### src/rtl/alu_uart_tx.sv
// alu_uart_tx: transmit side of the ALU 8N1 serial link.
// Bytes arrive on a valid/ready stream, wait in a small circular FIFO and are
// shifted out LSB-first on tx_o, one bit every ClksPerBit clocks.
// Optional feature macro: ALU_UART_TX_PARITY_EN adds an even-parity bit
// between the data bits and the stop bit (8E1 instead of 8N1).
module alu_uart_tx #(
  parameter int ClkFreqHz = 12000000,
  parameter int BaudRate  = 115200,
  parameter int FifoDepth = 4
) (
  input  logic       clk_i,
  input  logic       rst_ni,
  input  logic [7:0] data_i,
  input  logic       valid_i,
  output logic       ready_o,
  output logic       tx_o,
  output logic       busy_o
);

  localparam int ClksPerBit = ClkFreqHz / BaudRate;
  localparam int BaudW      = (ClksPerBit > 1) ? $clog2(ClksPerBit) : 1;
  localparam int PtrW       = $clog2(FifoDepth);
  localparam int CntW       = PtrW + 1;

`ifdef ALU_UART_TX_PARITY_EN
  typedef enum logic [2:0] {IDLE, START, DATA, PARITY, STOP} state_t;
`else
  typedef enum logic [2:0] {IDLE, START, DATA, STOP} state_t;
`endif

  state_t           state;
  logic [BaudW-1:0] baud_cnt;
  logic [2:0]       bit_cnt;
  logic [7:0]       shift;

  logic [7:0]       mem [FifoDepth];
  logic [PtrW-1:0]  wr_ptr;
  logic [PtrW-1:0]  rd_ptr;
  logic [CntW-1:0]  count;
  logic [CntW-1:0]  count_next;

  logic push;
  logic pop;
  logic last_tick;
  logic stop_done;
  logic idle_next;

  // Full is judged from the registered count only, so a same-cycle pop never
  // reopens the input while the FIFO is full.
  assign ready_o   = (count != CntW'(FifoDepth));
  assign push      = valid_i && ready_o;
  assign last_tick = (baud_cnt == BaudW'(ClksPerBit - 1));
  assign stop_done = (state == STOP) && last_tick;
  // The head is popped either from idle or on the last stop clock, which lets
  // back-to-back frames run without an idle gap.
  assign pop       = (count != '0) && ((state == IDLE) || stop_done);
  assign idle_next = ((state == IDLE) || stop_done) && !pop;

  // Occupancy after this edge, used for the count register and busy_o.
  always_comb begin
    count_next = count;
    if (push && !pop) begin
      count_next = count + CntW'(1);
    end else if (!push && pop) begin
      count_next = count - CntW'(1);
    end
  end

  // FIFO storage: data only, no reset needed.
  always_ff @(posedge clk_i) begin
    if (push) begin
      mem[wr_ptr] <= data_i;
    end
  end

  // FIFO pointers and occupancy; pointers wrap naturally at FifoDepth.
  always_ff @(posedge clk_i) begin
    if (!rst_ni) begin
      wr_ptr <= '0;
      rd_ptr <= '0;
      count  <= '0;
    end else begin
      if (push) begin
        wr_ptr <= wr_ptr + PtrW'(1);
      end
      if (pop) begin
        rd_ptr <= rd_ptr + PtrW'(1);
      end
      count <= count_next;
    end
  end

`ifdef ALU_UART_TX_PARITY_EN
  logic parity;

  // Even parity of the byte, captured when it leaves the FIFO.
  always_ff @(posedge clk_i) begin
    if (pop) begin
      parity <= ^mem[rd_ptr];
    end
  end
`endif

  // Shift register: loaded on pop, shifted right at the end of each data bit.
  always_ff @(posedge clk_i) begin
    if (pop) begin
      shift <= mem[rd_ptr];
    end else if ((state == DATA) && last_tick) begin
      shift <= {1'b0, shift[7:1]};
    end
  end

  // Frame sequencer with registered line and busy outputs.
  always_ff @(posedge clk_i) begin
    if (!rst_ni) begin
      state    <= IDLE;
      baud_cnt <= '0;
      bit_cnt  <= '0;
      tx_o     <= 1'b1;
      busy_o   <= 1'b0;
    end else begin
      busy_o <= !idle_next || (count_next != '0);

      case (state)
        START:   tx_o <= 1'b0;
        DATA:    tx_o <= shift[0];
`ifdef ALU_UART_TX_PARITY_EN
        PARITY:  tx_o <= parity;
`endif
        default: tx_o <= 1'b1;
      endcase

      if (pop) begin
        state    <= START;
        baud_cnt <= '0;
        bit_cnt  <= '0;
      end else if (state != IDLE) begin
        if (!last_tick) begin
          baud_cnt <= baud_cnt + BaudW'(1);
        end else begin
          baud_cnt <= '0;
          case (state)
            START: state <= DATA;
            DATA: begin
              if (bit_cnt == 3'd7) begin
`ifdef ALU_UART_TX_PARITY_EN
                state <= PARITY;
`else
                state <= STOP;
`endif
              end else begin
                bit_cnt <= bit_cnt + 3'd1;
              end
            end
`ifdef ALU_UART_TX_PARITY_EN
            PARITY: state <= STOP;
`endif
            default: state <= IDLE;
          endcase
        end
      end
    end
  end

endmodule
### config.mk
export PLATFORM = ihp-sg13g2
export DESIGN_NAME = alu_uart_tx
export DESIGN_NICKNAME = d
export VERILOG_FILES = /design/src/rtl/alu_uart_tx.sv
export SDC_FILE = /design/constraint.sdc
export NUM_CORES = 1
export LEC_CHECK = 0
export ABC_AREA = 1
export BUFFER_PORTS_ARGS = -buffer_cell sg13g2_buf_2
export CORE_MARGIN = 25
export CORE_UTILIZATION = 54
export DETAILED_ROUTE_END_ITERATION = 6
export PLACE_DENSITY_LB_ADDON = 0.3
export SLEW_MARGIN = 20
export SYNTH_ARGS = -nofsm -noshare
export SYNTH_HDL_FRONTEND = slang
export SYNTH_SLANG_ARGS = --single-unit
### constraint.sdc
create_clock -name clk_i -period 1.1 [get_ports clk_i]
set_clock_uncertainty 0.1 [all_clocks]
set_input_delay 0.22 -clock clk_i [delete_from_list [all_inputs] [get_ports clk_i]]
set_output_delay 0.22 -clock clk_i [all_outputs]
set_load 0.01 [all_outputs]
## Word level (Yosys, flattened, before mapping)

Memory sizes are Yosys's and may differ from the RTL's. A register that Yosys moved wholly into a read port is not among the register bits.
Index checks and enable logic that the tools add are counted.
Widths: inputs -> output; s select.

| storage, ports and cells | value |
|---|---|
| register bits after elaboration | 30 |
| bits in latches | 0 |
| RAM bits | 32 |
| memory bits (read-only) | 0 |
| output and inout bits | 3 |
| word-level logic and storage cells | 65 |
| memories | 1 |

| cells by class | value |
|---|---|
| add/sub/neg operators | 6 |
| multiply operators | 0 |
| divide/modulo/power cells | 0 |
| order comparisons | 0 |
| eq/ne operators | 8 |
| shift operators | 0 |
| mux-type cells | 15 |
| bitwise gates (word level) | 2 |
| reductions and logical operators | 23 |

Memory list:

| name | words | width | read ports | clocked after Yosys merged registers in | write ports | RTL line | text |
|---|---|---|---|---|---|---|---|
| mem | 4 | 8 | 1 | 1 | 1 | 36 | `logic [7:0] mem [FifoDepth];` |

Operators by type and width:

| kind | number |
|---|---|
| $mux 8 | 2 |
| $mux 3 | 3 |
| $reduce_bool 3->1 | 3 |
| $add 7x1->7 const B | 1 |
| $eq 7x7->1 const B | 1 |
| $logic_and 1x1->1 | 7 |
| $mux 7 | 1 |
| $add 3x1->3 const B | 2 |
| $eq 3x2->1 const B | 2 |
| $pmux 3 s2 | 1 |
| $reduce_and 3->1 | 2 |
| $reduce_bool 2->1 | 3 |
| $mux 1 | 5 |
| $add 2x1->2 const B | 2 |
| $mux 2 | 2 |
| $reduce_and 4->1 | 1 |
| $eq 3x1->1 const B | 1 |
| $eq 3x3->1 const B | 1 |
| $logic_not 1->1 | 3 |
| $logic_not 3->1 | 1 |
| $ne 3x2->1 const B | 1 |
| $ne 3x3->1 const B | 1 |
| $sub 3x1->3 const B | 1 |
| $logic_or 1x1->1 | 2 |
| 4 further kinds | 5 |

## Logic depth before layout (Yosys ltp)

| logic depth | value |
|---|---|
| depth in word-level cells | 9 |
| depth in mapped cells | 12 |
| gate-level depth less buffers | 11 |

## Least setup slack after synthesis

Ideal clock, no wire load.

| path | value |
|---|---|
| kind | register -> register |
| start | register baud_cnt[4] |
| end | register count[1] |
| arrival time | 0.912 ns |
| slack | -0.035 ns |
| stages on the path, launching flop included | 12 |
| buffers on the path | 2 |
| period minus slack after synthesis | 1.135 ns |
| cell sequence | dfrbpq_1 > inv_4 > nand2_2 > nor2_2 > nand2_2 > nand2_2 > nand3_1 > buf_4 > buf_8 > o21ai_1 > nand2_1 > a21oi_2 |

| on the way | value |
|---|---|
| longest elaborated chain between the ends | 7 |
| elaborated cells between the ends (all ways) | 9 |
| classes of those cells | 1 x eq/ne; 2 x mux; 6 x reduce/logical |

RTL lines:

| item | RTL line | text |
|---|---|---|
| from (decl) | 32 | `logic [BaudW-1:0] baud_cnt;` |
| from (signal assigned) | 139 | `baud_cnt <= baud_cnt + BaudW'(1);` |
| $eq 7x7->1 (*) | 52 | `assign last_tick = (baud_cnt == BaudW'(ClksPerBit - 1));` |
| $logic_and 1x1->1 (*) | 53 | `assign stop_done = (state == STOP) && last_tick;` |
| $logic_or 1x1->1 (*) | 56 | `assign pop = (count != '0) && ((state == IDLE) \|\| stop_done);` |
| $logic_and 1x1->1 (*) | 56 |  |
| $logic_and 1x1->1 / $logic_not 1->1 (equally long branches) | 64, 62 |  |
| $mux 3 / $logic_and 1x1->1 (equally long branches) | 64, 62 |  |
| $mux 3 (*) | 62 | `if (push && !pop) begin` |
| to (signal assigned) | 89 | `count <= count_next;` |
| to (decl) | 39 | `logic [CntW-1:0] count;` |

Mark *: on every way between the ends. The rest lies on a longest branch, timed or not.
A chain may end at the register's enable or synchronous reset.

## Worst setup path after layout

| path | value |
|---|---|
| start | register baud_cnt[3] |
| end | register busy_o |

| on the way | value |
|---|---|
| longest elaborated chain between the ends | 9 |
| elaborated cells between the ends (all ways) | 13 |
| classes of those cells | 1 x eq/ne; 2 x mux; 10 x reduce/logical |

RTL lines:

| item | RTL line | text |
|---|---|---|
| $eq 7x7->1 (*) | 52 |  |
| $logic_and 1x1->1 (*) | 53 |  |
| $logic_or 1x1->1 (*) | 56, 57 |  |
| $logic_and 1x1->1 | 56 |  |
| $logic_and 1x1->1 / $logic_not 1->1 (equally long branches) | 64, 57, 62 |  |
| $mux 3 / $logic_and 1x1->1 (equally long branches) | 64, 62 |  |
| $mux 3 | 62 |  |
| $reduce_bool 3->1 | 122 | `busy_o <= !idle_next \|\| (count_next != '0);` |
| $logic_or 1x1->1 (*) | 122 |  |
| to (signal assigned) | 122 |  |
| to (decl) | 17 | `output logic busy_o` |

Marks and branches as above.

==> impl_results.md <==
- Status: finished with violations
- Violated checks: max-fanout violations, negative setup slack
- Die H: about 150 um
- Overflow left after global routing: 0
- Core area: ~9800 um^2
- Syn Area/Cell: 16.3 um^2
- GRT Resource Usage Total: under 10%
- Fin area: a little over 7000 um^2
- Clock transition at path regs: about 0.03 ns
- Root buf cell: buf_4
- Hold Vio Cnt, Final: 0
- Avg WL per Cell: 19.1 um
- Kind of critical path: register to register
- Min Hold Slack: 0.0232 ns
- Largest net degree at the start of global routing: 17
- Worst path required time: around 1.2 ns
- First-pass GRT wire length: between 10 and 15 mm
- DIE AREA: 22,600 um^2
- Crit path launch type: register
- CTS HTree Levels: 4
- DRC Markers: 0
- Max Cap Violations: 0
- Vias in the first global route: 2,573
- Ant. Diodes: 0
- Worst Path Max Fanout: 4
- Die Span X: 150 um
- Period minus WS final: ~1.2 ns
- Final ANT Viol Nets: 0
- Layout area overhead: 30.0%
- Share of cells above drive strength 1: between 20 and 25%
- VDD IR-drop max: 15.4 mV
- RSZ-0062 raised after global routing: yes
- Placed inst area: between 6000 and 7000 um^2
- WL Metal4: between 400 and 500 um
- Max-fanout violation count: 1
- Drt total wl: slightly above 9 mm
- Worst-Skew Late Latency: approximately 0.33 ns
- Final Setup Violations: 34
- Place WS: -0.0806 ns
- Metal3 routed WL: about 3.5 mm
- FP Rows: 26
- Static Leakage: around 220 nW
- Hold WC Path Type: input pin to register
- Syn Inst Count: between 300 and 400
- Final WS setup: -0.107 ns
- FMAX: roughly 830 MHz
- N_taps: 0
- Number of fill cells in the layout: about 460
- Port Buffers: 13
- Initial antenna violation count: 0
- Slew @ Worst Pin: ~0.19 ns
- Synth Register Bits: 63
- Mapped cell area: between 5000 and 6000 um^2
- IO Pins: 14
- Register area share after synthesis: between 50% and 60%
- Layout Utilization: between 70% and 80%
- Metal2 Wirelength: ~5.2 mm
- Relative slew slack: roughly 90%
- Post-DP HPWL: ~6.5 mm
- CTS tree: done
- Placer congestion estimate: about 0.45
- Max Slew Vio Count: 0
- 1st-iter DRT viols: 217
- Via Count: around 2,600
- Final period util: 110%
- Critical path capture point type: register
- Post-synth cell types: 30
- Num Clock Sinks: 63
- Total CTS buffers: 17
- Power Density: 1110 nW/um^2
- DR vias/cell: between 5 and 6
- Clk buf depth: 2
- Fin nets: just under 500
- Synth warn: 1
- Starting density of the core: a little under three fifths
- Setup TNS Final: -1.16 ns
- CP arrival: around 1.3 ns
- Initial DRT Pass Iterations: 4
[where the power goes]
part	total, mW	internal [mW]	switching (mW)
Combinational	1.91	0.843	1.07
Sequential	4.22	3.99	0.230
Clock	1.71	1.10	0.612
[state kept, by name, summed over array words and instances, names as in the netlist, named ones only]
| signal | count |
|---|---|
| bit_cnt | 3 |
| tx_o | 1 |
| baud_cnt | 7 |
| wr_ptr | 2 |
| count | 3 |
| mem | 32 |
| busy_o | 1 |
| rd_ptr | 2 |
| state | 2 |
| shift | 8 |
[kinds of logic (layout without fill, tap and decap cells)]
| group | Yosys count | after routing | synth area share, % |
|---|---|---|---|
| AOI/OAI and AO/OA | 90 | 90 | 15.8 |
| other | 1 | 63 | 0.134 |
| DFF | 63 | 63 | 56.8 |
| and+or+nand+nor | 124 | 124 | 19.2 |
| xor gates and xnor gates | 3 | 3 | 0.802 |
| buffers and inverters | 52 | 136 | 7.25 |
[worst max-delay path, cell delays in order (launching register included)]
cell and delay [ns]:
dfrbpq_2 0.19, inv_4 0.03, nand2_2 0.04, nor2_2 0.07
nand2_2 0.06, nand2_2 0.04, nand3_1 0.11, buf_2 0.13
nand2_2 0.04, nand2_2 0.05, nand2b_1 0.05, nand3_1 0.10
nand2_1 0.05
[layer usage]
layer | vias to the layer above | track usage, % | share of wire, %
Metal5 | - | 0 | 0.20
Metal2 | 1113 | 15.7 | 57
Metal3 | 65 | 8.54 | 39
Metal4 | 2 | 0.166 | 4.4
Metal1 | 1383 | - | -
[metrics by stage]
| stage | std cells | power, mW |
|---|---|---|
| after CTS | 475 | 7.74 |
| after global routing | 479 | 8.24 |
| after floorplan | 395 | 5.39 |
| after global placement | 448 | 5.80 |
| final | 479 | 7.84 |
| after detailed placement | 448 | 5.89 |
[timing repair]
action	CTS	global route
gates resized for setup	14	29
setup endpoints to repair	23	55
cloned	0	0
hold buffers	1	0
setup buffers	8	5
endpoints found under the hold margin	4	0
pin swaps	7	7
[final timing paths]
kind | slack, ns | end | depth (start not counted) | from
setup reg to reg | -0.11 | busy_o$_SDFF_PN0_ | 12 | baud_cnt[3]$_SDFFE_PP0P_
hold reg to reg | 0.18 | bit_cnt[2]$_SDFFE_PP0P_ | 2 | bit_cnt[2]$_SDFFE_PP0P_
hold / removal | 0.02 | mem[1][7]$_DFFE_PP_ | 3 | data_i[7]
setup / recovery | -0.11 | busy_o$_SDFF_PN0_ | 12 | baud_cnt[3]$_SDFFE_PP0P_
[cells in the final DEF, fill, tap and decap left out, types with 6 or more instances in the layout]
master and n:
tiehi 63, dfrbpq_1 57, o21ai_1 49, nand2_1 41
buf_1 37, inv_1 33, buf_2 27, buf_8 24
a21oi_1 23, nand2_2 20, nor2_1 16, nand3_1 12
nand2b_1 8, a22oi_1 8, nor3_1 7, dfrbpq_2 6
buf_4 6
[Yosys cell counts]
library cell | instances | area (um^2)
nand2_1 | 51 | 370
nand4_1 | 1 | 10.9
xnor2_1 | 3 | 43.5
nor2b_2 | 1 | 12.7
inv_1 | 33 | 180
nand2_2 | 10 | 109
nor2_2 | 3 | 32.7
nor3_1 | 10 | 90.7
a21oi_2 | 1 | 14.5
nor2_1 | 18 | 131
nand3_1 | 12 | 109
a221oi_1 | 1 | 14.5
buf_2 | 6 | 54.4
o21ai_1 | 49 | 445
buf_1 | 2 | 14.5
nor4_1 | 1 | 10.9
inv_4 | 3 | 32.7
buf_4 | 3 | 43.5
buf_8 | 2 | 47.2
and2_1 | 1 | 9.07
nor3_2 | 1 | 16.3
nand2b_1 | 8 | 72.6
a22oi_1 | 8 | 86.8
nor2b_1 | 6 | 54.4
inv_2 | 3 | 21.8
dfrbpq_1 | 63 | 3090
a21oi_1 | 26 | 236
and3_1 | 1 | 12.7
tiehi | 1 | 7.26
a21o_1 | 5 | 63.5
[final cells by class]
class / instances / area [um^2] / share of cell area, %
Sequential cell: 63 / 3100 / 43.9
Tie cell: 63 / 457 / 6.47
Clock buffer: 17 / 392 / 5.55
Multi-Input combinational cell: 217 / 2030 / 28.8
Clock inverter: 1 / 5.44 / 0.0771
Timing Repair Buffer: 79 / 836 / 11.8
Inverter: 39 / 240 / 3.39
(Power assumes the default switching activity.)
